<file path="config.mk">
export PLATFORM = asap7
export DESIGN_NAME = resamp_out_fifo
export DESIGN_NICKNAME = d
export VERILOG_FILES = /design/src/rtl/resamp_out_fifo.sv
export SDC_FILE = /design/constraint.sdc
export NUM_CORES = 1
export LEC_CHECK = 0
export BUFFER_PORTS_ARGS = -buffer_cell BUFx2_ASAP7_75t_R
export CORE_UTILIZATION = 35
export CORNER = TC
export CTS_CLUSTER_DIAMETER = 8
export DETAILED_ROUTE_END_ITERATION = 12
export GPL_TIMING_DRIVEN = 0
export RECOVER_POWER = 25
export SETUP_SLACK_MARGIN = 15.0
export SLEW_MARGIN = 20
export SYNTH_ARGS = -nofsm -noshare
export SYNTH_HDL_FRONTEND = slang
export SYNTH_SLANG_ARGS = --single-unit
</file>
<file path="constraint.sdc">
# times in ps, capacitances in fF
create_clock -name clk -period 380 [get_ports clk]
set_input_delay 38 -clock clk [delete_from_list [all_inputs] [get_ports clk]]
set_output_delay 38 -clock clk [all_outputs]
set_load 2 [all_outputs]
</file>
<file path="src/rtl/resamp_out_fifo.sv">
`default_nettype none
// ============================================================================
// Module   : resamp_out_fifo
// Brief    : Output rate buffer behind the L/D polyphase resampler. Captures
//            each RDY-strobed sample with its OV tag and presents it
//            first-word-fall-through on a valid/ready interface. Keeps a
//            saturating drop counter and sticky OV/drop status.
// Revision : 1.0 - initial release
// ============================================================================
module resamp_out_fifo #(
  parameter int WORD_SIZE = 16,
  parameter int DEPTH     = 16,
  parameter int ADDR_BITS = 4,
  parameter int AFULL_LVL = 12,
  parameter int DROP_BITS = 16
) (
  input  logic                 clk,
  input  logic                 rst_n,
  input  logic [WORD_SIZE-1:0] i_din,
  input  logic                 i_din_ov,
  input  logic                 i_wr,
  output logic [WORD_SIZE-1:0] o_dout,
  output logic                 o_dout_ov,
  output logic                 o_dvalid,
  input  logic                 i_dready,
  output logic [ADDR_BITS:0]   o_level,
  output logic                 o_afull,
  output logic [DROP_BITS-1:0] o_drop_cnt,
  output logic                 o_ov_seen,
  output logic                 o_drop_seen,
  input  logic                 i_clr_stat
);

  localparam logic [ADDR_BITS:0]   c_FULL_LVL  = (ADDR_BITS+1)'(DEPTH);
  localparam logic [ADDR_BITS:0]   c_AFULL_LVL = (ADDR_BITS+1)'(AFULL_LVL);
  localparam logic [DROP_BITS-1:0] c_DROP_MAX  = '1;

  // Storage: {ov, sample} per entry; contents need no reset.
  logic [WORD_SIZE:0]   r_mem [DEPTH];
  logic [ADDR_BITS-1:0] r_wr_ptr;
  logic [ADDR_BITS-1:0] r_rd_ptr;
  logic [ADDR_BITS:0]   r_level;
  logic                 r_afull;
  logic [DROP_BITS-1:0] r_drop_cnt;
  logic                 r_ov_seen;
  logic                 r_drop_seen;

  logic                 w_not_empty;
  logic                 w_pop;
  logic                 w_push;
  logic                 w_drop;
  logic [ADDR_BITS:0]   w_level_nxt;
  logic [WORD_SIZE:0]   w_head;

  // Handshake decode: a pop frees a slot in the same edge, so full+pop+wr pushes.
  always_comb begin
    w_not_empty = (r_level != '0);
    w_pop       = w_not_empty & i_dready;
    w_push      = i_wr & ((r_level != c_FULL_LVL) | w_pop);
    w_drop      = i_wr & ~w_push;
    w_level_nxt = r_level;
    if (w_push && !w_pop) begin
      w_level_nxt = r_level + 1'b1;
    end else if (w_pop && !w_push) begin
      w_level_nxt = r_level - 1'b1;
    end
  end

  // Sample storage write port.
  always_ff @(posedge clk) begin
    if (w_push) begin
      r_mem[r_wr_ptr] <= {i_din_ov, i_din};
    end
  end

  // Pointers, occupancy and the almost-full flag (registered from next level).
  always_ff @(posedge clk or negedge rst_n) begin
    if (!rst_n) begin
      r_wr_ptr <= '0;
      r_rd_ptr <= '0;
      r_level  <= '0;
      r_afull  <= 1'b0;
    end else begin
      if (w_push) begin
        r_wr_ptr <= r_wr_ptr + 1'b1;
      end
      if (w_pop) begin
        r_rd_ptr <= r_rd_ptr + 1'b1;
      end
      r_level <= w_level_nxt;
      r_afull <= (w_level_nxt >= c_AFULL_LVL);
    end
  end

  // Statistics: an event in the same cycle as CLR_STAT takes precedence.
  always_ff @(posedge clk or negedge rst_n) begin
    if (!rst_n) begin
      r_drop_cnt  <= '0;
      r_drop_seen <= 1'b0;
      r_ov_seen   <= 1'b0;
    end else begin
      if (w_drop) begin
        if (i_clr_stat) begin
          r_drop_cnt <= DROP_BITS'(1);
        end else if (r_drop_cnt != c_DROP_MAX) begin
          r_drop_cnt <= r_drop_cnt + 1'b1;
        end
        r_drop_seen <= 1'b1;
      end else if (i_clr_stat) begin
        r_drop_cnt  <= '0;
        r_drop_seen <= 1'b0;
      end
      if (w_push && i_din_ov) begin
        r_ov_seen <= 1'b1;
      end else if (i_clr_stat) begin
        r_ov_seen <= 1'b0;
      end
    end
  end

  // First-word-fall-through read; output forced to zero while empty.
  always_comb begin
    w_head = '0;
    if (w_not_empty) begin
      w_head = r_mem[r_rd_ptr];
    end
  end

  assign o_dout      = w_head[WORD_SIZE-1:0];
  assign o_dout_ov   = w_head[WORD_SIZE];
  assign o_dvalid    = w_not_empty;
  assign o_level     = r_level;
  assign o_afull     = r_afull;
  assign o_drop_cnt  = r_drop_cnt;
  assign o_ov_seen   = r_ov_seen;
  assign o_drop_seen = r_drop_seen;

endmodule
`default_nettype wire

</file>
<file path="asap7_excerpts/config.mk">
# Some lines of asap7/config.mk
# The design's config.mk overrides what is set with ?=.
export DONT_USE_CELLS          = *x1p*_ASAP7* *xp*_ASAP7*
export DONT_USE_CELLS          += SDF* ICG*
export PLACE_DENSITY ?= 0.60
export MIN_ROUTING_LAYER       ?= M2
export MIN_CLK_ROUTING_LAYER   ?= M4
export MAX_ROUTING_LAYER       ?= M7
</file>
<file path="asap7_excerpts/tech.lef">
# Some lines of asap7/lef/asap7_tech_1x_201209.lef
LAYER M2
  TYPE ROUTING ;
  DIRECTION HORIZONTAL ;
  WIDTH 0.018 ;
  PITCH 0.045 0.036 ;
END M2
LAYER M3
  TYPE ROUTING ;
  DIRECTION VERTICAL ;
  PITCH 0.036 ;
  WIDTH 0.018 ;
END M3
LAYER M4
  TYPE ROUTING ;
  DIRECTION HORIZONTAL ;
  PITCH 0.048 ;
  WIDTH 0.024 ;
END M4
LAYER M5
  TYPE ROUTING ;
  DIRECTION VERTICAL ;
  PITCH 0.048 ;
  WIDTH 0.024 ;
END M5
LAYER M6
  TYPE ROUTING ;
  DIRECTION HORIZONTAL ;
  PITCH 0.064 ;
  WIDTH 0.032 ;
END M6
LAYER M7
  TYPE ROUTING ;
  DIRECTION VERTICAL ;
  PITCH 0.064 ;
  WIDTH 0.032 ;
  TYPE ROUTING ;
  DIRECTION VERTICAL ;
END M7
# Some lines of asap7/lef/asap7sc7p5t_28_R_1x_220121a.lef
SITE asap7sc7p5t
  CLASS CORE ;
  SIZE 0.054 BY 0.270 ;
END asap7sc7p5t
</file>
<file path="asap7_excerpts/setRC.tcl">
# Some lines of asap7/setRC.tcl
# Resistance in kohm and capacitance in fF, per um of wire. Final timing uses extracted values instead.
set_layer_rc -layer M2 -resistance 4.62311E-02 -capacitance 1.84542E-01
set_layer_rc -layer M3 -resistance 3.63251E-02 -capacitance 1.53955E-01
set_layer_rc -layer M4 -resistance 2.03083E-02 -capacitance 1.89434E-01
set_layer_rc -layer M5 -resistance 1.93005E-02 -capacitance 1.71593E-01
set_layer_rc -layer M6 -resistance 1.18619E-02 -capacitance 1.76146E-01
set_layer_rc -layer M7 -resistance 1.25311E-02 -capacitance 1.47030E-01
set_wire_rc -signal -resistance 3.23151E-02 -capacitance 1.73323E-01
set_wire_rc -clock -resistance 5.13971E-02 -capacitance 1.44549E-01
</file>
<file path="asap7_excerpts/cells.lib">
/* Parts of the Liberty data used for synthesis and timing (excerpt, values as in the source).
   Cells: for some kinds of gate, the type with the most instances after synthesis of run 1. Some
   cells of the worst setup path after layout of run 1 are included. Delay tables are given for some
   arcs of that path. The other tables are samples, cut to their first index points. Units and
   nominal conditions, the same in each file, are given once. Everything else is left out. */
/* asap7/lib/NLDM/asap7sc7p5t_INVBUF_RVT_TT_nldm_220122.lib.gz */
library (asap7sc7p5t_INVBUF_RVT_TT_nldm_211120) {
  delay_model : table_lookup;
  capacitive_load_unit (1,ff);
  leakage_power_unit : "1pW";
  time_unit : "1ps";
  voltage_unit : "1V";
  input_threshold_pct_fall : 50;
  input_threshold_pct_rise : 50;
  nom_temperature : 25;
  nom_voltage : 0.7;
  output_threshold_pct_fall : 50;
  output_threshold_pct_rise : 50;
  slew_lower_threshold_pct_fall : 10;
  slew_lower_threshold_pct_rise : 10;
  slew_upper_threshold_pct_fall : 90;
  slew_upper_threshold_pct_rise : 90;
  operating_conditions (PVT_0P7V_25C) {
    process : 1;
    temperature : 25;
    voltage : 0.7;
  }
  cell (INVx1_ASAP7_75t_R) {
    area : 0.04374;
    leakage_power () {
      value : 51.1588;
    }
    pin (Y) {
      direction : output;
      function : "!A";
      max_capacitance : 46.08;
    }
    pin (A) {
      direction : input;
      capacitance : 0.619928;
      rise_capacitance : 0.619928;
      fall_capacitance : 0.619647;
    }
  }
}
/* asap7/lib/NLDM/asap7sc7p5t_OA_RVT_TT_nldm_211120.lib.gz */
library (asap7sc7p5t_OA_RVT_TT_nldm_211120) {
  cell (OA21x2_ASAP7_75t_R) {
    area : 0.10206;
    leakage_power () {
      value : 177.822;
    }
    pin (Y) {
      direction : output;
      function : "(A1 * B) + (A2 * B)";
      max_capacitance : 92.16;
    }
    pin (A1) {
      direction : input;
      capacitance : 0.554684;
      rise_capacitance : 0.547145;
      fall_capacitance : 0.554684;
    }
    pin (A2) {
      direction : input;
      capacitance : 0.584891;
      rise_capacitance : 0.583924;
      fall_capacitance : 0.584891;
    }
    pin (B) {
      direction : input;
      capacitance : 0.572654;
      rise_capacitance : 0.572654;
      fall_capacitance : 0.565111;
    }
  }
}
/* asap7/lib/NLDM/asap7sc7p5t_SEQ_RVT_TT_nldm_220123.lib */
library (asap7sc7p5t_SEQ_RVT_TT_nldm_220123) {
  lu_table_template (delay_template_7x7) {
    variable_1 : input_net_transition;
    variable_2 : total_output_net_capacitance;
  }
  power_lut_template (passive_power_template_7x1) {
    variable_1 : input_transition_time;
  }
  cell (DFFASRHQNx1_ASAP7_75t_R) {
    area : 0.37908;
    pin (QN) {
      direction : output;
      function : "IQN";
      max_capacitance : 46.08;
      timing () {
        related_pin : "CLK";
        timing_sense : non_unate;
        timing_type : rising_edge;
        cell_fall (delay_template_7x7) {
          index_1 ("5, 10, 20, 40, 80, 160, 320");
          index_2 ("0.72, 1.44, 2.88, 5.76, 11.52, 23.04, 46.08");
          values ( \
            "52.3163, 58.133, 67.2161, 80.6453, 102.26, 141.037, 216.121", \
            "54.0278, 59.8579, 68.9454, 82.3745, 103.994, 142.767, 217.848", \
            "57.3852, 63.2169, 72.3062, 85.7377, 107.359, 146.133, 221.215", \
            "63.0432, 68.8819, 77.9739, 91.4094, 113.046, 151.79, 226.828", \
            "71.2421, 77.1001, 86.1947, 99.6339, 121.274, 160.028, 235.072", \
            "82.509, 88.3227, 97.4044, 110.844, 132.466, 171.227, 246.26", \
            "97.6352, 103.419, 112.47, 125.896, 147.549, 186.348, 261.403" \
          );
        }
      }
    }
    pin (CLK) {
      direction : input;
      capacitance : 0.462899;
      rise_capacitance : 0.462899;
      fall_capacitance : 0.461096;
    }
    pin (D) {
      direction : input;
      capacitance : 0.561679;
      rise_capacitance : 0.561679;
      fall_capacitance : 0.558755;
    }
    pin (RESETN) {
      direction : input;
      capacitance : 0.73979;
      rise_capacitance : 0.73979;
      fall_capacitance : 0.737324;
    }
    pin (SETN) {
      direction : input;
      capacitance : 1.07945;
      rise_capacitance : 1.07724;
      fall_capacitance : 1.07945;
    }
    ff (IQN,IQNN) {
      clear : "!SETN";
      clocked_on : "CLK";
      next_state : "!D";
      preset : "!RESETN";
    }
  }
  cell (DFFHQNx1_ASAP7_75t_R) {
    area : 0.2916;
    leakage_power () {
      value : 229.737;
    }
    pin (QN) {
      direction : output;
      function : "IQN";
      max_capacitance : 46.08;
    }
    pin (CLK) {
      direction : input;
      capacitance : 0.474736;
      rise_capacitance : 0.474467;
      fall_capacitance : 0.474736;
      internal_power () {
        when : "(!D * !QN)";
        fall_power (passive_power_template_7x1) {
          index_1 ("5, 10");
          values ( \
            "0.573837, 0.570405" \
          );
        }
      }
    }
    pin (D) {
      direction : input;
      capacitance : 0.558822;
      rise_capacitance : 0.558822;
      fall_capacitance : 0.555706;
    }
    ff (IQN,IQNN) {
      clocked_on : "CLK";
      next_state : "!D";
    }
  }
}
/* asap7/lib/NLDM/asap7sc7p5t_SIMPLE_RVT_TT_nldm_211120.lib.gz */
library (asap7sc7p5t_SIMPLE_RVT_TT_nldm_211120) {
  lu_table_template (delay_template_7x7_x1) {
    variable_1 : input_net_transition;
    variable_2 : total_output_net_capacitance;
  }
  power_lut_template (power_template_7x7_x1) {
    variable_1 : input_transition_time;
    variable_2 : total_output_net_capacitance;
  }
  cell (AND3x1_ASAP7_75t_R) {
    area : 0.08748;
    pin (Y) {
      direction : output;
      function : "(A * B * C)";
      max_capacitance : 46.08;
      timing () {
        related_pin : "B";
        timing_sense : positive_unate;
        timing_type : combinational;
        cell_fall (delay_template_7x7_x1) {
          index_1 ("5, 10, 20, 40, 80, 160, 320");
          index_2 ("0.72, 1.44, 2.88, 5.76, 11.52, 23.04, 46.08");
          values ( \
            "14.5214, 17.1845, 22.0656, 31.499, 50.2182, 87.5521, 162.173", \
            "16.3601, 19.0343, 23.9222, 33.3599, 52.0742, 89.4104, 164.031", \
            "19.7583, 22.4385, 27.3335, 36.799, 55.5242, 92.8715, 167.486", \
            "24.8667, 27.6454, 32.6509, 42.161, 60.903, 98.2612, 172.872", \
            "31.8246, 34.7575, 39.8673, 49.4251, 68.2475, 105.633, 180.242", \
            "41.0039, 44.2734, 49.5903, 59.1919, 78.0458, 115.436, 190.123", \
            "53.179, 56.8929, 62.663, 72.5318, 91.3252, 128.557, 203.362" \
          );
        }
      }
    }
    pin (A) {
      direction : input;
      capacitance : 0.589755;
      rise_capacitance : 0.589102;
      fall_capacitance : 0.589755;
    }
    pin (B) {
      direction : input;
      capacitance : 0.553015;
      rise_capacitance : 0.553015;
      fall_capacitance : 0.541101;
    }
    pin (C) {
      direction : input;
      capacitance : 0.55229;
      rise_capacitance : 0.55229;
      fall_capacitance : 0.539277;
    }
  }
  cell (NAND2x1_ASAP7_75t_R) {
    area : 0.08748;
    leakage_power () {
      value : 91.2355;
    }
    pin (Y) {
      direction : output;
      function : "(!A) + (!B)";
      max_capacitance : 46.08;
      internal_power () {
        related_pin : "B";
        rise_power (power_template_7x7_x1) {
          index_1 ("5, 10");
          index_2 ("0.72, 1.44");
          values ( \
            "0.193895, 0.201608", \
            "0.186267, 0.19231" \
          );
        }
      }
    }
    pin (A) {
      direction : input;
      capacitance : 0.990183;
      rise_capacitance : 0.990183;
      fall_capacitance : 0.953971;
    }
    pin (B) {
      direction : input;
      capacitance : 0.990331;
      rise_capacitance : 0.988843;
      fall_capacitance : 0.990331;
    }
  }
  cell (OR3x1_ASAP7_75t_R) {
    area : 0.08748;
    pin (Y) {
      direction : output;
      function : "(A) + (B) + (C)";
      max_capacitance : 46.08;
      timing () {
        related_pin : "C";
        timing_sense : positive_unate;
        timing_type : combinational;
        cell_fall (delay_template_7x7_x1) {
          index_1 ("5, 10, 20, 40, 80, 160, 320");
          index_2 ("0.72, 1.44, 2.88, 5.76, 11.52, 23.04, 46.08");
          values ( \
            "27.9606, 31.5357, 37.4773, 47.77, 66.8839, 104.335, 178.991", \
            "29.074, 32.6708, 38.621, 48.8835, 68.0187, 105.477, 180.134", \
            "31.1625, 34.7543, 40.6799, 50.9759, 70.111, 107.56, 182.219", \
            "34.8504, 38.4776, 44.4442, 54.7112, 73.8859, 111.315, 185.969", \
            "40.131, 43.9123, 50.0861, 60.5315, 79.814, 117.305, 191.944", \
            "47.9471, 51.9898, 58.5046, 69.3361, 88.8213, 126.511, 201.259", \
            "60.1479, 64.6324, 71.6151, 82.9485, 102.859, 140.383, 215.225" \
          );
        }
      }
    }
    pin (A) {
      direction : input;
      capacitance : 0.591509;
      rise_capacitance : 0.591509;
      fall_capacitance : 0.589412;
    }
    pin (B) {
      direction : input;
      capacitance : 0.553062;
      rise_capacitance : 0.541743;
      fall_capacitance : 0.553062;
    }
    pin (C) {
      direction : input;
      capacitance : 0.553348;
      rise_capacitance : 0.540973;
      fall_capacitance : 0.553348;
    }
  }
}
</file>
Word-level counts from Yosys, hierarchy flattened
Memories as Yosys holds them, arrays and structs flattened.
Cells that the tools add are included.
{"block": "word_totals", "ff_bits": 32, "latch_bits": 0, "ram_bits": 272, "rom_bits": 0, "input_bits": 22, "output_inout_bits": 42, "word_cells": 43, "mem_count": 1}
{"block": "classes", "add_sub_neg": 5, "mul": 0, "div_mod_pow": 0, "n_lt_le_gt_ge": 1, "eq_ne": 2, "shifts": 0, "muxes": 12, "n_bitwise": 5, "n_reduce_logical": 10}
{"name": "r_mem", "depth": 16, "width": 17, "read_ports": 1, "rd_clocked_by_memory_dff": 0, "wr": 1, "line": "39", "text": "logic [WORD_SIZE:0] r_mem [DEPTH];"}
{"cell": "$mux W16", "count": 4}
{"cell": "$mux W17", "count": 1}
{"cell": "$add A16 B1 Y16 const B", "count": 1}
{"cell": "$ne A16 B16 Y1 const B", "count": 1}
{"cell": "$mux W5", "count": 2}
{"cell": "$add A4 B1 Y4 const B", "count": 2}
{"cell": "$reduce_bool A2 Y1", "count": 3}
{"cell": "$add A5 B1 Y5 const B", "count": 1}
{"cell": "$ge A5 B4 Y1 const B", "count": 1}
{"cell": "$mux W1", "count": 5}
{"cell": "$ne A5 B5 Y1 const B", "count": 1}
{"cell": "$reduce_bool A5 Y1", "count": 1}
{"cell": "$sub A5 B1 Y5 const B", "count": 1}
{"cell": "$and A1 B1 Y1", "count": 3}
{"cell": "$logic_and A1 B1 Y1", "count": 3}
{"cell": "$logic_not A1 Y1", "count": 2}
{"cell": "$reduce_and A2 Y1", "count": 1}
{"cell": "$not A1 Y1", "count": 1}
{"cell": "$or A1 B1 Y1", "count": 1}

Logic depth before layout (Yosys ltp)
Gate-level depths: netlist of run 1.
{"block": "logic_depth", "word_depth": 9, "depth_mapped": 8, "ltp_nobuf": 5}

Least setup slack after synthesis of run 1
OpenSTA, ideal clock, no wires.
{"block": "synth_path", "kind": "reg2out", "from": "reg r_rd_ptr[1]", "to": "out o_dout[15]", "arrival_ps": 266.2, "required_time_ps": 342.0, "slack_ps": 75.8, "stages_incl_launch_ff": 8, "path_buffers": 2, "path_cell_list": "DFFASRHQNx1 INVx1 BUFx2 BUFx2 OA211x2 OR3x1 AND3x1 OA21x2"}
{"block": "synth_between", "elab_chain_len": 2}
{"element": "start, declared", "line": "41", "text": "logic [ADDR_BITS-1:0] r_rd_ptr;"}
{"element": "start signal, assigned", "line": "88", "text": "r_rd_ptr <= r_rd_ptr + 1'b1;"}
{"element": "$mem_v2 Z16 W17"}
{"element": "$mux W17", "line": "124", "text": "if (w_not_empty) begin"}
{"element": "end, declared", "line": "22", "text": "output logic [WORD_SIZE-1:0] o_dout,"}
Every way passes these cells.

Worst setup path after layout of run 1
{"block": "layout_path", "from": "reg r_rd_ptr[0]", "to": "out o_dout[5]"}
The elaborated chain is that of the path after synthesis.

Use of the excerpt's cells after synthesis of run 1
{"cell": "NAND2x1", "count": 275, "area_um2": 24.057}
{"cell": "DFFHQNx1", "count": 272, "area_um2": 79.315}
{"cell": "INVx1", "count": 174, "area_um2": 7.611}
{"cell": "OA21x2", "count": 157, "area_um2": 16.023}
{"cell": "OR3x1", "count": 73, "area_um2": 6.386}
{"cell": "AND3x1", "count": 45, "area_um2": 3.937}
{"cell": "DFFASRHQNx1", "count": 32, "area_um2": 12.131}
{"cell": "types not in the excerpt (27)", "count": 653, "area_um2": 65.071}
{"cell": "total", "count": 1681, "area_um2": 214.530}

Cell delays on the worst setup path of the routed design of run 1
Extracted parasitics: loads include the wires, and delays are computed at the effective capacitance, not at the whole load.
{"block": "layout_launch", "kind": "reg2out", "launch_clock_arrival_ps": 97.7}
{"cell": "DFFASRHQNx1", "arc": "CLK -> QN", "edge_in_out": "rise -> fall", "input_wire_delay_ps": 0.0, "in_slew_ps": 16.0, "fanout": 1, "load_cap_fF": 1.44, "arc_delay_ps": 61.8}
{"cell": "BUFx6f", "arc": "A -> Y", "edge_in_out": "fall -> fall", "input_wire_delay_ps": 0.2, "in_slew_ps": 27.6, "fanout": 6, "load_cap_fF": 12.45, "arc_delay_ps": 27.7}
{"cell": "BUFx6f", "arc": "A -> Y", "edge_in_out": "fall -> fall", "input_wire_delay_ps": 5.2, "in_slew_ps": 26.6, "fanout": 10, "load_cap_fF": 15.06, "arc_delay_ps": 28.2}
{"cell": "BUFx4f", "arc": "A -> Y", "edge_in_out": "fall -> fall", "input_wire_delay_ps": 2.9, "in_slew_ps": 26.6, "fanout": 10, "load_cap_fF": 9.21, "arc_delay_ps": 29.5}
{"cell": "OA211x2", "arc": "A1 -> Y", "edge_in_out": "fall -> fall", "input_wire_delay_ps": 3.5, "in_slew_ps": 25.1, "fanout": 1, "load_cap_fF": 0.60, "arc_delay_ps": 34.2}
{"cell": "OR3x1", "arc": "C -> Y", "edge_in_out": "fall -> fall", "input_wire_delay_ps": 0.0, "in_slew_ps": 12.6, "fanout": 1, "load_cap_fF": 1.84, "arc_delay_ps": 34.7}
{"cell": "AND3x1", "arc": "B -> Y", "edge_in_out": "fall -> fall", "input_wire_delay_ps": 0.5, "in_slew_ps": 20.6, "fanout": 1, "load_cap_fF": 0.79, "arc_delay_ps": 20.2}
{"cell": "OA21x2", "arc": "A1 -> Y", "edge_in_out": "fall -> fall", "input_wire_delay_ps": 0.1, "in_slew_ps": 9.6, "fanout": 1, "load_cap_fF": 2.67, "arc_delay_ps": 27.7}
{"cell": "BUFx3", "arc": "A -> Y", "edge_in_out": "fall -> fall", "input_wire_delay_ps": 0.9, "in_slew_ps": 16.2, "fanout": 1, "load_cap_fF": 2.21, "arc_delay_ps": 21.7}
{"block": "layout_capture", "arrival_ps": 396.9, "required_time_ps": 342.0, "slack_ps": -54.9}

==> reports/qor.txt, run 1 <==
Max_slew headroom = 0.4907
Crit path arrival time = 397 ps
Final nets = 1874
Grt ovf = 0
Avg Cell Area, Syn = 0.1276 um^2
Setup crit start kind = flop
Final WL = 5919 um
Cts bufs inserted = 24
Core area = 606.3 um^2
Post-Synthesis Cell Area = 214.5 um^2
Post-route DRC violation count = 0
Sequential share of the synthesized area = 0.4263
Pre-CTS WS = -10.95 ps
Most common cell after layout, fill and taps aside = NAND2x1
Antenna diodes = 0
Placer Congestion = 0.6097
Vias in the first global route = 13850
Post-DP HPWL = 4262 um
RSZ-0062 raised after global routing = yes
Critical Path RT = 342 ps
Largest net degree at the start of global routing = 33
Share of the synthesized area in the top cell type = 0.3697
FP Rows = 91
Clk Latency, worst-skew pair = 97 ps
DP Area = 225.8 um^2
Final period util = 1.144
Status = finished, violations left
Final Hold Vio Count = 0
CTS tree = done
Hold Crit Class = primary input to flop
DIE AREA = 715.9 um^2
Clk sinks = 304
CTS root buffer = BUFx8
Detail Route Antenna Nets = 0
YS warnings = 1
Design area = 244.5 um^2
Critical path class = flop to primary output
DR pass1 iterations = 4
Synth top area cells = DFFHQNx1 37%, NAND2x1 11%, OA21x2 7.5%, OA211x2 7.4%, AO21x1 5.9%
Minimum clock period = 434.9 ps
Layout cell share with drive strength beyond 1 = 0.3380
Layout area overhead = 13.96%
FMAX = 2300 MHz
I/O Pins = 64
Slew Viols, Final = 0
Max-Cap Viols = 0
Gate Count Post-Synth = 1681
DRT iter0 DRCs = 294
Final setup viols = 17
Routed vias/inst = 7.749
Clock transition at the registers of the reported paths = 16 ps
GRT Total Usage = 0.09781
Maximum vdd drop = 6.472 mV
Most frequent cells in the layout = 274 x NAND2x1, 272 x DFFHQNx1, 171 x INVx1
PortBufs = 63
Failing checks = setup timing
Transition time of the tightest slew-check pin = 163.0 ps
Starting Density = 0.3538
First-pass GRT wire length = 8451 um
Clock skew = 7.844 ps
Leakage = 0.2054 uW
Setup ws final = -54.86 ps
Deepest clock path buffer count = 3
Routed length per instance = 2.885 um
CP endpoint kind = primary output
Post-synthesis cell type count = 34
Largest area contributor in the netlist = DFFHQNx1
Flops & latches, synth = 304
CP max FO = 10
Pwr per Cell Area = 23870 nW/um^2
CTS H-Tree Depth = 1
Die X = 26.76 um
Vias = 15900
Chip height = 26.76 um
[worst max-delay path, stage by stage (launching register included)]
cell and delay (ps):
DFFASRHQNx1 62, BUFx6f 28, BUFx6f 28, BUFx4f 30, OA211x2 34, OR3x1 35, AND3x1 20, OA21x2 28
BUFx3 22
[routing by layer]
metal | vias up | track usage | wire (um)
M4 | 97 | 0.02166 | 602
M7 | - | 0 | 0
M5 | 2 | 0.01166 | 98
M2 | 8966 | 0.2449 | 2406
M6 | 0 | 0 | 6
M1 | 5846 | - | -
M3 | 989 | 0.1968 | 2805
[synthesized netlist by cell type]
master,number
INVx1,174
AND2x2,13
NAND3x1,1
BUFx12f,6
OA21x2,157
XNOR2x1,3
AO32x1,1
BUFx6f,16
NOR2x1,144
AOI21x1,1
BUFx2,90
AO21x1,145
AND5x1,4
OA211x2,136
OR4x1,10
XOR2x2,1
TIEHIx1,1
OR5x1,12
BUFx4f,3
OR2x2,5
DFFHQNx1,272
OAI21x1,9
AOI211x1,1
AND4x2,1
AO22x1,1
AND3x1,45
NOR3x1,1
OR3x1,73
DFFASRHQNx1,32
AND5x2,3
AND4x1,4
XNOR2x2,14
NAND2x1,275
BUFx3,27
[flip-flops by register name (all words and copies together) (netlist names)]
name	flops
o_drop_cnt	16
r_rd_ptr	4
o_level	5
r_wr_ptr	4
o_afull	1
o_drop_seen	1
o_ov_seen	1
r_mem	272
[power breakdown]
part	total [uW]	switching (uW)	internal (uW)	leakage, uW
clock	937	448	489	0.0160
combinational	2800	1280	1530	0.122
sequential	2100	343	1750	0.0671
total	5840	2070	3770	0.205
[path summary, 6_finish.rpt]
check / slack, ps / depth (start not counted) / endpoint / startpoint
worst max register to register: 8 / 9 / r_mem[3][14] / o_level[1]
worst min register to register: 61 / 1 / o_drop_cnt[14] / o_drop_cnt[14]
min in group asynchronous: 12 / 4 / o_drop_seen / rst_n
max in group asynchronous: 322 / 4 / r_wr_ptr[1] / rst_n
worst min-delay path: 9 / 5 / o_drop_cnt[0] / i_clr_stat
worst max-delay path: -55 / 8 / o_dout[5] / r_rd_ptr[0]
[logic make-up after synthesis]
| group | share of synthesized area |
|---|---|
| simple gates | 0.2478 |
| xor+xnor | 0.01366 |
| flops | 0.4263 |
| buf+inv | 0.09691 |
| compound gates | 0.2152 |
| other cells | 0.0002039 |
[layout make-up]
class	instances	area [um^2]
timing repair buffer	114	8.806
sequential	304	91.45
tap	182	5.307
fill	2928	361.9
inverter	174	7.655
multi-input combinational	1060	102.1
tie	32	1.400
clock buffer	27	7.975
clock inverter	17	3.820
buffer	142	15.95
[stage by stage]
stage                     setup TNS, ps  cells  hold WS (ps)  utilization  total power [uW]
after floorplan                       0   1712         16.84            -              4244
after global placement           -59.60   1957         60.54       0.3724              4717
after detailed placement         -79.69   1957         61.22       0.3724              4730
after CTS                        -861.1   2051         3.453       0.4035              5809
after global routing              -1061   2052         3.895       0.4032              6000
final                            -872.3   2052         9.271       0.4032              5836
[what timing repair did]
action	CTS	global route
cloned	1	0
gates resized for setup	105	10
setup endpoints to repair	18	17
setup buffers	6	1
pin swaps	3	1
hold buffers	43	0
endpoints found under the hold margin	145	0
Note: power is estimated with default switching activity, not from simulation.
==> run 2: changes to the inputs <==
- RECOVER_POWER: 25 -> not set
==> reports/qor.txt, run 2 (synthesized netlist as in run 1, its figures left out) <==
FMAX = 2300 MHz (about the same)
Setup ws final = -54.80 ps (+0.06270 ps)
Maximum vdd drop = 6.471 mV (about the same)
Status = finished, violations left
Final nets = 1874 (unchanged)
Vias = 15980 (+0.47%)
Crit path cell chain = BUFx6f, BUFx6f, BUFx4f, OA211x2, OR3x1, AND3x1, OA21x2, BUFx2
Clk Latency, worst-skew pair = 97 ps (about the same)
Vias in the first global route = 13850 (unchanged)
Post-DP HPWL = 4262 um (unchanged)
Die X = 26.76 um (unchanged)
I/O Pins = 64 (unchanged)
Clk sinks = 304 (unchanged)
Setup crit start kind = flop
Routed length per instance = 2.884 um (about the same)
Max stage delay on crit path = 62 ps (about the same)
Antenna diodes = 0 (unchanged)
RSZ-0062 raised after global routing = yes
Critical Path RT = 342 ps (about the same)
CP Buf/Inv Count = 4 (unchanged)
RR Startpoint = o_level[1]
Layout cell share with drive strength beyond 1 = 0.3390 (+0.001070)
Final core occ = 0.4043 (+0.001130)
Worst Setup SP = r_rd_ptr[0]
Core area = 606.3 um^2 (unchanged)
Minimum clock period = 434.8 ps (-0.06270 ps)
Post-route DRC violation count = 0 (unchanged)
Final period util = 1.144 (about the same)
Placed cells = 1957 (unchanged)
Non-filler cells, final = 2052 (unchanged)
CTS H-Tree Depth = 1 (unchanged)
Transition time of the tightest slew-check pin = 163.3 ps (+0.2946 ps)
Max stage delay cell, worst path = DFFASRHQNx1
Most frequent cell on the critical path = BUFx6f
DRT iter0 DRCs = 295 (+0.34%)
Chip height = 26.76 um (unchanged)
Most frequent cells in the layout = 274 x NAND2x1, 272 x DFFHQNx1, 171 x INVx1
Final WL = 5918 um (about the same)
Clock skew = 7.946 ps (+0.1019 ps)
PortBufs = 63 (unchanged)
FP Rows = 91 (unchanged)
Crit path arrival time = 397 ps (about the same)
Starting Density = 0.3538 (unchanged)
Critical path class = flop to primary output
Cts bufs inserted = 24 (unchanged)
Hold Crit Class = primary input to flop
Pwr per Cell Area = 23830 nW/um^2 (-0.15%)
Hold_sp = i_clr_stat
DR pass1 iterations = 3 (-1)
CTS root buffer = BUFx8
First-pass GRT wire length = 8451 um (unchanged)
Clock transition at the registers of the reported paths = 16 ps (about the same)
Largest net degree at the start of global routing = 33 (unchanged)
GRT Total Usage = 0.09781 (unchanged)
Max-Cap Viols = 0 (unchanged)
Max_slew headroom = 0.4898 (-0.0009210)
Layout area overhead = 14.28%
Failing checks = setup timing
CP endpoint kind = primary output
Top reg by flops = r_mem
Slew Viols, Final = 0 (unchanged)
Grt ovf = 0 (unchanged)
Leakage = 0.2071 uW (+0.85%)
Routed vias/inst = 7.785 (+0.47%)
Final setup viols = 17 (unchanged)
DIE AREA = 715.9 um^2 (unchanged)
Final Hold Vio Count = 0 (unchanged)
CTS tree = done
Deepest clock path buffer count = 3 (unchanged)
Crit-path leading delay family = buffers and inverters
Placer Congestion = 0.6097 (unchanged)
Most common cell after layout, fill and taps aside = NAND2x1
CP max FO = 10 (unchanged)
Detail Route Antenna Nets = 0 (unchanged)
Largest register FFs = 272 (unchanged)
==> run 2: cell types whose count changed in the layout (fill, tap and decap cells not counted) <==
cell and delta:
BUFx2 -14, AND4x2 +1, AND5x1 -1, BUFx6f +5
AND5x2 +1, AND4x1 -1, BUFx3 +9
==> run 2: tightest hold or removal path, stage by stage <==
cell	delay, ps
BUFx2	13
BUFx2	16
BUFx2	17
AO21x1	23
OAI21x1	13
==> run 2: through the flow <==
| stage | power (uW) | setup slack (ps) | TNS (ps) | hold WS, ps | cell area [um^2] |
|---|---|---|---|---|---|
| floorplan | 4244 | 75.82 | 0 | 16.84 | 215.9 |
| global placement | 4717 | -9.332 | -59.60 | 60.54 | 225.8 |
| detailed placement | 4730 | -10.95 | -79.69 | 61.22 | 225.8 |
| CTS | 5809 | -54.15 | -861.1 | 3.453 | 244.7 |
| global route | 6009 | -64.80 | -1046 | 3.895 | 245.2 |
| finish | 5843 | -54.80 | -881.4 | 8.915 | 245.2 |
==> run 2: power breakdown <==
group	internal (uW)	leakage [uW]	total (uW)	switching (uW)
sequential	1750	0.0671	2100	343
clock	488	0.0160	936	448
combinational	1530	0.124	2810	1280
total	3770	0.207	5840	2070
==> run 2: timing repair <==
action	4_1_cts	5_1_grt
resized for setup	105	10
endpoints found under the hold margin	145	0
setup buffers	6	1
hold buffers	43	0
pin swaps	3	1
cloned	1	0
endpoints found under the setup margin	18	17
==> run 2: path summary, 6_finish.rpt <==
| kind | to | slack [ps] | cells after the start |
|---|---|---|---|
| setup reg to reg | r_mem[14][8] | 43 | 9 |
| max in group asynchronous | r_wr_ptr[1] | 322 | 4 |
| min in group asynchronous | o_drop_seen | 12 | 4 |
| hold reg to reg | o_drop_cnt[14] | 61 | 1 |
| hold / removal | o_drop_cnt[0] | 9 | 5 |
| setup / recovery | o_dout[8] | -55 | 8 |
==> run 2: area by class of cell <==
class	count	area, um^2
tie	32	1.400
fill	2915	361.2
inverter	174	7.655
sequential	304	91.45
clock buffer	27	7.975
clock inverter	17	3.820
multi-input combinational	1060	102.3
timing repair buffer	114	8.879
buffer	142	16.37
tap	182	5.307
==> run 2: routing by layer <==
layer / track usage / vias to the layer above / routed length [um]
M5: 0.01166 / 2 / 100
M4: 0.02166 / 96 / 592
M6: 0 / 0 / 5
M1: - / 5846 / -
M3: 0.1968 / 990 / 2797
M2: 0.2449 / 9041 / 2422
M7: 0 / - / 0
